<file path="config.mk">
export PLATFORM = ihp-sg13g2
export DESIGN_NAME = pc_gen
export DESIGN_NICKNAME = d
export VERILOG_FILES = /design/src/rtl/pc_pkg.sv /design/src/rtl/pc_hist_shift.sv /design/src/rtl/pc_gen.sv
export SDC_FILE = /design/constraint.sdc
export NUM_CORES = 1
export LEC_CHECK = 0
export ABC_AREA = 1
export BUFFER_PORTS_ARGS = -buffer_cell sg13g2_buf_2
export CORE_UTILIZATION = 50
export DETAILED_ROUTE_END_ITERATION = 10
export GPL_TIMING_DRIVEN = 0
export HOLD_SLACK_MARGIN = 0.05
export PLACE_DENSITY = 0.78
export SYNTH_ARGS = -nofsm -noshare
export SYNTH_HDL_FRONTEND = slang
export SYNTH_SLANG_ARGS = --single-unit
export TNS_END_PERCENT = 5
</file>
<file path="constraint.sdc">
create_clock -name clk -period 2.49 [get_ports clk]
set_clock_uncertainty 0.2 [all_clocks]
set_input_delay 0.249 -clock clk [delete_from_list [all_inputs] [get_ports clk]]
set_output_delay 0.249 -clock clk [all_outputs]
set_load 0.02 [all_outputs]
</file>
<file path="src/rtl/pc_pkg.sv">
// pc_pkg: shared types and default constants for the program-counter generator
package pc_pkg;
  typedef enum logic {BOOT, RUN} state_t;
  typedef enum logic [1:0] {RD_NONE, RD_BR, RD_TRAP} rd_kind_t;
  localparam logic [63:0] DEF_RESET_VEC = 64'h8000_0000;
  localparam int DEF_INST_BYTES = 4;
endpackage

</file>
<file path="src/rtl/pc_hist_shift.sv">
// pc_hist_shift: shift register of accepted PCs with per-entry valid bits, entry 0 newest
module pc_hist_shift #(
  parameter int XLEN = 64,
  parameter int HIST_DEPTH = 2
) (
  input  logic                       clk,
  input  logic                       rst,
  input  logic                       shift_en,
  input  logic [XLEN-1:0]            din,
  output logic [HIST_DEPTH*XLEN-1:0] hist,
  output logic [HIST_DEPTH-1:0]      hist_valid
);
  logic [XLEN-1:0] hist_q [HIST_DEPTH];
  always_ff @(posedge clk)
    if (rst) begin
      for (int i = 0; i < HIST_DEPTH; i++) hist_q[i] <= '0;
      hist_valid <= '0;
    end else if (shift_en) begin
      hist_q[0] <= din;
      hist_valid[0] <= 1'b1;
      for (int i = 1; i < HIST_DEPTH; i++) begin
        hist_q[i] <= hist_q[i-1];
        hist_valid[i] <= hist_valid[i-1];
      end
    end
  for (genvar g = 0; g < HIST_DEPTH; g++) begin : g_flat
    assign hist[g*XLEN +: XLEN] = hist_q[g];
  end
endmodule

</file>
<file path="src/rtl/pc_gen.sv">
// pc_gen: fetch PC generator with prioritised redirects, stall-time redirect buffering and PC history
module pc_gen
  import pc_pkg::*;
#(
  parameter int          XLEN       = 64,
  parameter logic [63:0] RESET_VEC  = DEF_RESET_VEC,
  parameter int          INST_BYTES = DEF_INST_BYTES,
  parameter int          HIST_DEPTH = 2
) (
  input  logic                       clk,
  input  logic                       rst,
  input  logic                       stall,
  input  logic                       br_valid,
  input  logic [XLEN-1:0]            br_pc,
  input  logic                       trap_valid,
  input  logic [XLEN-1:0]            trap_pc,
  output logic                       req_valid,
  output logic [XLEN-1:0]            req_pc,
  input  logic                       req_ready,
  output logic [HIST_DEPTH*XLEN-1:0] pc_hist,
  output logic [HIST_DEPTH-1:0]      hist_valid,
  output logic                       misalign
);
  localparam int LSB = $clog2(INST_BYTES);
  localparam logic [XLEN-1:0] RST_PC = XLEN'(RESET_VEC);
  state_t state_q, state_d;
  rd_kind_t pend_q, pend_d;
  logic [XLEN-1:0] pc_q, pc_d, pend_pc_q, pend_pc_d, tgt;
  logic redir, accept, misalign_d;
  assign req_valid = state_q == RUN && !stall;
  assign req_pc = pc_q;
  assign accept = req_valid && req_ready;
  assign redir = trap_valid || br_valid || pend_q != RD_NONE;
  assign tgt = trap_valid ? trap_pc : br_valid ? br_pc : pend_pc_q;
  always_comb begin
    state_d = RUN;
    pc_d = pc_q;
    pend_d = pend_q;
    pend_pc_d = pend_pc_q;
    misalign_d = 1'b0;
    if (stall) begin
      if (trap_valid) begin
        pend_d = RD_TRAP;
        pend_pc_d = trap_pc;
      end else if (br_valid && pend_q != RD_TRAP) begin
        pend_d = RD_BR;
        pend_pc_d = br_pc;
      end
    end else if (redir) begin
      pc_d = tgt;
      pend_d = RD_NONE;
      misalign_d = |tgt[LSB-1:0];
    end else if (accept) begin
      pc_d = pc_q + XLEN'(INST_BYTES);
    end
  end
  always_ff @(posedge clk)
    if (rst) begin
      state_q <= BOOT;
      pc_q <= RST_PC;
      pend_q <= RD_NONE;
      pend_pc_q <= '0;
      misalign <= 1'b0;
    end else begin
      state_q <= state_d;
      pc_q <= pc_d;
      pend_q <= pend_d;
      pend_pc_q <= pend_pc_d;
      misalign <= misalign_d;
    end
  pc_hist_shift #(.XLEN(XLEN), .HIST_DEPTH(HIST_DEPTH)) u_hist (
    .clk(clk),
    .rst(rst),
    .shift_en(accept),
    .din(req_pc),
    .hist(pc_hist),
    .hist_valid(hist_valid)
  );
endmodule

</file>
* Yosys cells after proc, flatten, opt, wreduce, memory -nomap -nowiden *
Memory sizes are Yosys's and may differ from the RTL's.
Cells that the tools add are included.

word-level totals
  flip-flop bits (word level) = 134
  bits in writable memories = 128
  output and inout bits = 196
  word-level logic and storage cells = 47
  memories kept = 1

cells by class
  add/sub/neg operators = 1
  equality and inequality tests = 2
  multiplexer cells = 18
  bitwise gates (word level) = 4
  reductions and logical operators = 15

memories
  name           words  bits a word  rd ports  clocked after memory_dff  wr ports  RTL line             text
  u_hist.hist_q  2      64           2         0                         2         pc_hist_shift.sv:13  logic [XLEN-1:0] hist_q [HIST_DEPTH];

operators by type and width
  cell                                                                     number
  64-bit two-way mux                                                       8
  64-bit by 3-bit adder with 64-bit output, second input constant          1
  2-bit two-way mux                                                        4
  2-bit nonzero test                                                       4
  1-bit two-way mux                                                        6
  2-bit AND reduction                                                      3
  1-bit logical AND                                                        3
  3-bit by 1-bit inequality test with 1-bit output, second input constant  1
  3-bit OR reduction                                                       1
  1-bit logical OR                                                         2
  2-bit inequality test, second input constant                             1
  1-bit inverter                                                           2
  1-bit OR                                                                 2
  2-bit OR reduction                                                       1
  1-bit zero test                                                          1

* Longest topological paths before layout *
Gate-level depths: netlist (run 1).

  word-level depth = 7
  depth in mapped cells = 20
  gate-level depth less buffers = 20

* By module *
A second synthesis (run 1) with hierarchy kept.

second synthesis, totals
  cells, all modules = 1814
  area total of the unflattened synthesis = 25881.5 µm²

by module, submodules not included
  module         times used  cells an instance  area each (µm²)
  pc_gen         1           1249               15887.8
  pc_hist_shift  1           565                9993.7

* Worst setup path after synthesis (run 1) *
OpenSTA, ideal clock, no wires.

  kind = register to register
  start point = register pc_q[3] (netlist: req_pc[3])
  end point = register pc_q[61] (netlist: req_pc[61])
  setup time = 0.122 ns
  arrival = 2.413 ns
  data required time = 2.168 ns
  setup slack = -0.245 ns
  stages on the path, launching flop included = 20
  buffers on the path = 3
  cell sequence = dfrbpq_1 > nand2_2 > nor3_2 > nand4_1 > nor3_2 > nand4_1 > nor3_2 > nand4_1 > buf_4 > nor3_2 > nand4_1 > buf_4 > nor3_2 > nand3_1 > buf_4 > nor2b_2 > nand2_2 > o21ai_1 > nand2_1 > a21oi_2

on the way
  word-level cells in the longest chain between the ends = 3

RTL lines
  what                                      RTL line      text
  start: declaration                        pc_gen.sv:28  logic [XLEN-1:0] pc_q, pc_d, pend_pc_q, pend_pc_d, tgt;
  start signal: assignment                  pc_gen.sv:66  pc_q <= pc_d;
  64-bit by 3-bit adder with 64-bit output  pc_gen.sv:54  pc_d = pc_q + XLEN'(INST_BYTES);
  64-bit two-way mux                        pc_gen.sv:53  end else if (accept) begin
  64-bit two-way mux                        pc_gen.sv:49  end else if (redir) begin

Every way passes these cells. The select of a mux whose other input is x is not followed.
A chain may end at the register's enable or synchronous reset.

* Worst setup path after layout (run 1) *
  start point = register pc_q[3] (netlist: req_pc[3])
  end point = register pc_q[10] (netlist: req_pc[10])

Same word-level chain as after synthesis.

==> results of run 1 <==
-- sequential cells by signal, indices dropped and copies added (netlist names) --
signal	count
misalign	1
pend_pc_q	64
pend_q	2
req_pc	64
state_q	1
u_hist.hist_q	128
u_hist.hist_valid	2
-- repair_timing --
action | CTS | global route
endpoints found under the setup margin | 45 | 68
hold endpoints to repair | 65 | 1
hold buffers | 112 | 1
cloned | 0 | 0
setup buffers | 79 | 38
pin swaps | 15 | 20
gates resized for setup | 14 | 31
-- per-layer routing --
metal	global-route usage	up-vias	wire length [um]
Metal2	0.3722	7445	37360
Metal1	-	7720	-
Metal3	0.2320	1165	34560
Metal4	0.02307	39	9227
Metal5	0.0004054	-	244
-- worst max-delay path by stage --
stage,depth (start not counted),from,end
after floorplan,19,req_pc[3],req_pc[61]
after global placement,20,req_pc[2],req_pc[59]
after detailed placement,20,req_pc[2],req_pc[60]
after CTS,20,req_pc[2],req_pc[61]
after global routing,29,req_pc[3],req_pc[10]
final,29,req_pc[3],req_pc[10]
-- stage by stage --
stage	instance area, um2	std cells	TNS (ps)	utilization
2_1_floorplan	27040	2055	-2696	-
3_3_place_gp	30000	2381	-15880	0.6117
3_5_place_dp	30830	2495	-26060	0.6286
4_1_cts	35290	2733	-5372	0.7196
5_1_grt	35550	2752	-12740	0.7250
6_report	35550	2752	-7870	0.7250
-- power groups by stage --
| stage | clock, mW | combinational [mW] | sequential [mW] |
|---|---|---|---|
| 2_1_floorplan | 0 | 0.502 | 6.15 |
| 3_3_place_gp | 0 | 0.938 | 6.13 |
| 3_5_place_dp | 0 | 1.03 | 6.14 |
| 4_1_cts | 3.92 | 1.17 | 6.09 |
| 5_1_grt | 4.08 | 1.33 | 6.11 |
| 6_report | 3.92 | 1.24 | 6.09 |
-- layout make-up --
type | instances | area (um2)
repair buffers | 647 | 6396
tie cells | 262 | 1901
flip-flops and latches | 262 | 12840
clock inverters | 1 | 7.258
clock buffers | 49 | 2027
plain buffers | 124 | 921.7
inverters | 293 | 1600
fillers | 2245 | 13490
multi-input cells | 1114 | 9856
-- cells in the mapped netlist (2+ instances only) --
library cell,number
a221oi_1,20
a21oi_1,258
xnor2_1,11
o21ai_1,316
buf_1,121
xor2_1,2
nor3_1,11
nor2_1,73
nand4_1,7
nor2b_2,4
nand2_1,301
a21o_1,16
a22oi_1,21
inv_1,293
nand3b_1,2
nor3_2,5
nor2b_1,15
nand3_1,35
nand2_2,2
dfrbpq_1,262
and2_1,3
buf_4,3
nand2b_1,9
-- tightest hold or removal path, cell delays in order --
cell and delay, ps:
buf_2 70, inv_1 30, o21ai_1 60, o21ai_1 110
a21oi_1 40
-- cells by family (layout without fill, tap and decap cells) --
group | count (synthesis) | count (layout)
AND/OR/NAND/NOR | 469 | 469
buffers and inverters | 417 | 1114
flip-flops | 262 | 262
other | 1 | 262
XOR/XNOR | 13 | 13
AO/OA/AOI/OAI | 632 | 632
==> flow_summary.toml, run 1 <==
[floorplanning]
tapcell.inserted = 0
ioPinCount = 330
dieArea_um2 = 67220
num_rows = 58
fp.coreArea_um2 = 49040
start_util = 0.5128
fp.dieW_um = 259.3
die_h_um = 259.3

[timing]
grt_setup_unrepaired = "true"
whs_ps = 83.09
period_share = 1.198
drv_fanout = 0
worst-slew-pin-transition_ps = 326.2
relSlewSlack = 0.8699
finalHoldViolCount = 0
fmax_mhz = 335.2
final_max_slew_viol_count = 0
finalSetupViolations = 33
min_period_ps = 2983
worst_slack_ps = -492.9

[status]
violations = "negative setup slack"
outcome = "complete, but fails checks"

[worst_setup_path]
cpMostUsedCell = "buf_1"
cp_top_family = "buffers and inverters"
required_ps = 2450
worst-path-buf-inv = 23
r2r-end = "req_pc[10]"
rrSetupSlack_ps = -490
cp_slowest_stage_delay_ps = 200
worstSetupPathType = "reg -> reg"
cp-start-kind = "register"
reg2reg_depth = 29
critPathCaptureType = "register"
reg2reg_from = "req_pc[3]"
critPathMaxFanout = 3
cp.arrival_ps = 2950
cpMaxStageDelayCell = "dfrbpq_2"

[cts]
root_buffer = "buf_8"
path_clk_slew_ps = 30
numCtsBuffers = 42
tritoncts = "built"
cts-htree-levels = 3
cts.sinks = 262
cts_buffer_depth = 3
clkLatencyLatePin_ps = 310

[placement]
gp_congestion = 0.5697
dp_hpwl_um = 62010
dp_slack_ps = -839.6
portBuffers = 326

[logic_synthesis]
synth_compound_area_frac = 0.2363
synth_seq_cells = 262
yosysTopAreaCellShare = 0.5104
syn_area_um2 = 25150
yosysUniqueCellTypes = 27
synthMuxAreaShare = 0
syn_area_per_cell_um2 = 14.02
synth_comb_area_leader = "compound AO/OA/AOI/OAI gates"
yosysWarnings = 1
synth_xor_xnor_area_share = 0.007504
yosysSeqAreaShare = 0.5104
synth-simple-area-share = 0.1454
synth_top_flop_cell = "dfrbpq_1"
synthCells = 1794
ys_top_cells_by_area = "dfrbpq_1 (51%), o21ai_1 (11%), a21oi_1 (9.3%)"
synth.largest_area_cell = "dfrbpq_1"

[layout]
nets = 2880
drive_above_1_share = 0.1573
final_cell_mix = "buf_2 (338), o21ai_1 (316), buf_1 (311)"
syn2layout_area_growth_pct = 41.38
antenna_cells = 0
layout.cells.most_common = "buf_2"

[global_route]
gr-usage-all-layers = 0.1526
grt_start_max_net_pins = 11
grt_pass1_vias = 15540
grt_antenna_before_repair = 0
grt_pass1_wl_um = 117900
grt.overflow.total = 0

[pwr]
leakage_nw = 1089
power.density_nw_per_um2 = 316.5
pwr-share-seq = 0.541
irDropWorstVdd_uv = 11110
p_sw_mw = 2.242
totalPowerFinal_mw = 11.25
clockPowerShare = 0.349
netSwitchingFraction = 0.1993
cellInternalPower_mw = 9.008
power_frac_comb = 0.110

[min_path]
whs_path_depth = 5
worstHoldEndpoint = "pend_pc_q[23]"
hold_path.startpoint = "trap_pc[23]"
hold_path.class = "in -> reg"

[routing]
drc = 0
vias_per_cell = 5.948
drt_iter0_drc = 1593
antenna_left = 0
drtPass1Iterations = 5
wire_per_inst_um = 29.57
wl_um = 81390
num_vias = 16370

[run]
max_cap_violations = 0
(Power assumes the default switching activity.)
==> run 2, diff against run 1 <==
Settings changed: SYNTH_HIERARCHICAL set to 1.
==> flow_summary.toml, run 2 <==
[cts]
cts_buffer_depth = 3
cts-htree-levels = 3
path_clk_slew_ps = 30
root_buffer = "buf_8"
tritoncts = "built"
cts.sinks = 262
numCtsBuffers = 42
clkLatencyLatePin_ps = 320

[floorplanning]
tapcell.inserted = 0
fp.coreArea_um2 = 50630
ioPinCount = 330
fp.dieW_um = 262.5
num_rows = 59
dieArea_um2 = 68920
die_h_um = 262.5
start_util = 0.5112

[global_route]
grt_pass1_vias = 15630
use_metal4 = 0.01902
grt_antenna_before_repair = 0
grt_start_max_net_pins = 9
gr-usage-all-layers = 0.1489
busiest_layer = "Metal2"
metal3_usage = 0.2270
metal2_usage = 0.3652
grt.overflow.total = 0
grt_pass1_wl_um = 117600

[layout]
fillCellCount = 2412
antenna_cells = 0
multi_input_area_um2 = 11040
layout.cells.most_common = "nand2_1"
final_cell_mix = "nand2_1 (430), buf_2 (357), buf_1 (270)"
seq_area_um2 = 12840
largest_register = "u_hist/hist_q"
syn2layout_area_growth_pct = 39.18
drive_above_1_share = 0.1693
nets = 2868
largest_register_ffs = 128

[timing]
worst-slew-pin-transition_ps = 453.7
finalSetupViolations = 31
min_period_ps = 2805
drv_fanout = 0
finalHoldViolCount = 0
relSlewSlack = 0.8191
fmax_mhz = 356.5
whs_ps = 81.34
grt_setup_unrepaired = "true"
period_share = 1.127
final_max_slew_viol_count = 0
worst_slack_ps = -315.4

[worst_setup_path]
required_ps = 2480
worstSetupPathType = "reg -> reg"
reg2reg_from = "req_pc[3]"
rrSetupSlack_ps = -320
critPathCaptureType = "register"
path_depth = 16
cp_slowest_stage_delay_ps = 210
cp-start-kind = "register"
cpMostUsedCell = "nor3_2"
cpMaxStageDelayCell = "nand4_1"
cp.arrival_ps = 2790
cp_top_family = "simple AND/OR/NAND/NOR gates"
crit_chain = "nand3_1, nor3_2, nand4_1, nor3_2, nand4_1, nor3_2, nand4_1, nor3_2, buf_2, nand4_1, buf_2, nor3_2, buf_1, xnor2_1, nand2_1, a21oi_1"
critPathMaxFanout = 4
worst-path-buf-inv = 3
reg2reg_depth = 16
r2r-end = "req_pc[55]"

[logic_synthesis]
synth.largest_area_cell = "dfrbpq_1"
yosysWarnings = 4
ys_top_cells_by_area = "dfrbpq_1 (50%), nand2_1 (12%), a21oi_1 (8.7%)"
yosysMostFrequentCell = "nand2_1"
syn_area_per_cell_um2 = 14.27
synthCells = 1814
synth_commonest_cells = "nand2_1 (435), dfrbpq_1 (262), a21oi_1 (249), o21ai_1 (179), nand3_1 (164)"
synth_top_flop_cell = "dfrbpq_1"
synth_seq_cells = 262
syn_area_um2 = 25880
yosysTopAreaCellShare = 0.4959
yosysUniqueCellTypes = 30
yosysSeqAreaShare = 0.4959

[routing]
drt_iter0_drc = 1390
vias_per_cell = 5.994
num_vias = 16420
wire_per_inst_um = 29.62
wl_um = 81160
drtPass1Iterations = 5
drc = 0
antenna_left = 0

[min_path]
hold_path.startpoint = "br_valid"
whs_path_depth = 4
hold_path.class = "in -> reg"
worstHoldEndpoint = "pend_q[0]"

[placement]
gp_congestion = 0.5690
dp_hpwl_um = 62960
dp_slack_ps = -893.7
portBuffers = 327

[status]
outcome = "complete, but fails checks"
violations = "negative setup slack"

[pwr]
power.density_nw_per_um2 = 313.5
leakage_nw = 1155
irDropWorstVdd_uv = 8262

[run]
max_cap_violations = 0
-- run 2: cell count changes in the layout (fill, tap and decap cells not counted), sizes merged, moves of 12 or more --
cell   delta
nand3   +129
buf      -17
inv     -126
nor2     -12
o21ai   -137
nand2   +132
-- run 2: how the worst max path moves through the flow --
stage              start    endpoint  slack (ps)
6_report       req_pc[3]  req_pc[55]        -320
5_1_grt        req_pc[3]  req_pc[62]        -380
4_1_cts        req_pc[2]  req_pc[63]        -270
3_5_place_dp   req_pc[2]  req_pc[53]        -890
3_3_place_gp   req_pc[3]  req_pc[53]        -780
2_1_floorplan  req_pc[3]  req_pc[53]         -80
-- run 2: worst register-to-register path: stages, from the launching register on --
cell and delay, ps:
dfrbpq_2 200, nand3_1 130, nor3_2 160, nand4_1 200, nor3_2 190, nand4_1 190
nor3_2 170, nand4_1 210, nor3_2 120, buf_2 120, nand4_1 120, buf_2 130
nor3_2 180, buf_1 130, xnor2_1 100, nand2_1 70, a21oi_1 60
-- run 2: what timing repair did --
item                                    in CTS  in global routing
hold endpoints to repair                    59                  1
pin swaps                                   11                 27
hold buffers                               108                  1
endpoints found under the setup margin      38                 58
setup buffers                               23                 27
gates resized for setup                     14                 23
-- run 2: power by group --
group / total [mW] / switching (mW) / internal, mW
logic: 1.27 / 0.777 / 0.488
clock network: 3.92 / 1.33 / 2.59
registers: 6.10 / 0.149 / 5.95
total: 11.3 / 2.26 / 9.03
-- run 2: final cells by class --
cell class	count	area share
clock inverters	1	0.0002015
multi-input cells	1249	0.3063
plain buffers	134	0.03370
flip-flops and latches	262	0.3566
clock buffers	49	0.05626
repair buffers	616	0.1687
tie cells	262	0.05279
inverters	167	0.02549
-- run 2: metal layers --
metal,wire length (um),vias up
Metal5,182,-
Metal4,8327,18
Metal3,34960,1087
Metal2,37690,7474
Metal1,-,7845
-- run 2: kinds of logic (layout without fill, tap and decap cells) --
| kind of cell | count (synthesis) | after routing | synth area share |
|---|---|---|---|
| simple gates | 736 | 736 | 0.2280 |
| compound gates | 489 | 489 | 0.1798 |
| buf+inv | 301 | 967 | 0.08223 |
| flops | 262 | 262 | 0.4959 |
| xor+xnor | 24 | 24 | 0.01346 |
| other cells | 2 | 262 | 0.0005608 |
-- run 2: per-stage QoR --
stage / instance area, um2 / power (mW) / setup TNS (ps) / util / cells
2_1_floorplan: 27770 / 6.689 / -474.5 / - / 2074
3_3_place_gp: 30740 / 7.122 / -15770 / 0.6070 / 2401
3_5_place_dp: 31680 / 7.220 / -24440 / 0.6256 / 2531
4_1_cts: 35730 / 11.23 / -5012 / 0.7057 / 2712
5_1_grt: 36020 / 11.56 / -8412 / 0.7114 / 2740
6_report: 36020 / 11.29 / -5179 / 0.7114 / 2740
==> run 3, diff against run 2 <==
Settings changed: ABC_CLOCK_PERIOD_IN_PS set to 2280, PLACE_DENSITY 0.78 to 0.77.
Clock period 2.49 ns to 2.28 ns, I/O delays scaled along.
==> flow_summary.toml, run 3 (same netlist as run 2, synthesis figures left out) <==
[cts]
cts-htree-levels = 3
tritoncts = "built"
clkLatencyLatePin_ps = 310
cts.sinks = 262
root_buffer = "buf_8"
numCtsBuffers = 42
path_clk_slew_ps = 30
cts_buffer_depth = 3

[routing]
antenna_left = 0
num_vias = 16610
drtPass1Iterations = 5
vias_per_cell = 6.021
wl_um = 82700
wire_per_inst_um = 29.97
drc = 0
drt_iter0_drc = 1512

[floorplanning]
fp.coreArea_um2 = 50630
num_rows = 59
dieArea_um2 = 68920
start_util = 0.5112
fp.dieW_um = 262.5
ioPinCount = 330
tapcell.inserted = 0
die_h_um = 262.5

[placement]
portBuffers = 327
place_area_um2 = 31680
gp_congestion = 0.5771
dp_hpwl_um = 63600

[timing]
drv_fanout = 0
final_max_slew_viol_count = 0
finalSetupTns_ps = -10870
min_period_ps = 2725
relSlewSlack = 0.8279
worst-slew-pin-transition_ps = 431.4
fmax_mhz = 367.0
finalHoldViolCount = 0
period_share = 1.195
worst_slack_ps = -444.8
finalSetupViolations = 42
grt_setup_unrepaired = "true"

[layout]
post-route-util = 0.7175
drive_above_1_share = 0.1722
final_cell_mix = "nand2_1 (431), buf_2 (362), buf_1 (271)"
largest_register = "u_hist/hist_q"
nets = 2887
layout.cells.most_common = "nand2_1"
syn2layout_area_growth_pct = 40.36
stdcell_area_um2 = 36330
antenna_cells = 0
largest_register_ffs = 128

[global_route]
grt_antenna_before_repair = 0
grt_pass1_wl_um = 120500
grt_pass1_vias = 15920
gr-usage-all-layers = 0.1529
grt.overflow.total = 0
grt_start_max_net_pins = 9

[worst_setup_path]
cp-start-kind = "register"
cp_slowest_stage_delay_ps = 190
required_ps = 2260
cpMaxStageDelayCell = "dfrbpq_2"
crit_chain = "nand3_1, nor3_2, nand4_1, nor3_2, buf_2, nand4_1, nor3_2, nand4_1, buf_2, nor3_2, nand4_1, buf_2, nor3_2, nand4_1, nand2_1, nand2_1, a21oi_1"
worstSetupPathType = "reg -> reg"
cp.arrival_ps = 2710
critPathCaptureType = "register"
critPathMaxFanout = 4

[status]
violations = "negative setup slack"
outcome = "complete, but fails checks"

[pwr]
irDropWorstVdd_uv = 12520
power.density_nw_per_um2 = 340.6
leakage_nw = 1153

[min_path]
hold_path.class = "in -> reg"

[run]
max_cap_violations = 0
-- run 3: cell type report --
type | count | area (um2)
inverters | 167 | 927.2
fillers | 2357 | 14310
clock buffers | 49 | 2027
multi-input cells | 1249 | 11060
clock inverters | 1 | 7.258
plain buffers | 134 | 1214
tie cells | 262 | 1901
repair buffers | 635 | 6349
flip-flops and latches | 262 | 12840
-- run 3: repair_timing --
item / CTS / global route
setup buffers: 67 / 6
endpoints found under the hold margin: 66 / 0
pin swaps: 18 / 19
gates resized for setup: 25 / 31
setup endpoints to repair: 57 / 74
hold buffers: 121 / 0
-- run 3: metal layers --
layer,global-route usage,routed length [um],up-vias
Metal4,0.02277,9412,35
Metal3,0.2297,34940,1193
Metal2,0.3761,38180,7502
Metal5,0,160,-
Metal1,-,-,7881
-- run 3: per-stage QoR --
stage               setup WS, ps  hold WS (ps)  instances  power (mW)
finish                    -444.8         73.52       2759       12.37
CTS                       -399.7         50.60       2768       12.30
global route              -576.5         59.62       2759       12.67
detailed placement         -1073         76.68       2531       7.888
floorplan                 -290.3         69.60       2074       7.305
global placement          -986.1         73.51       2401       7.779
-- run 3: where the power goes --
group	internal, mW	switching [mW]
clock	2.83	1.47
sequential	6.50	0.162
combinational	0.549	0.862
-- run 3: critical path: cells and delay by family, from the launching register on --
kind	cells	cell delay, ps
DFF	1	190
AOI/OAI and AO/OA	1	70
buffers and inverters	3	380
and+or+nand+nor	13	1760
-- run 3: worst paths after layout --
path	startpoint	to	slack, ps	cells after the start
max	req_pc[3]	req_pc[61]	-440	17
min	trap_pc[55]	req_pc[55]	70	5
max reg2reg	req_pc[3]	req_pc[61]	-440	17
min reg2reg	u_hist/hist_q[0][87]	u_hist/hist_q[0][87]	80	2
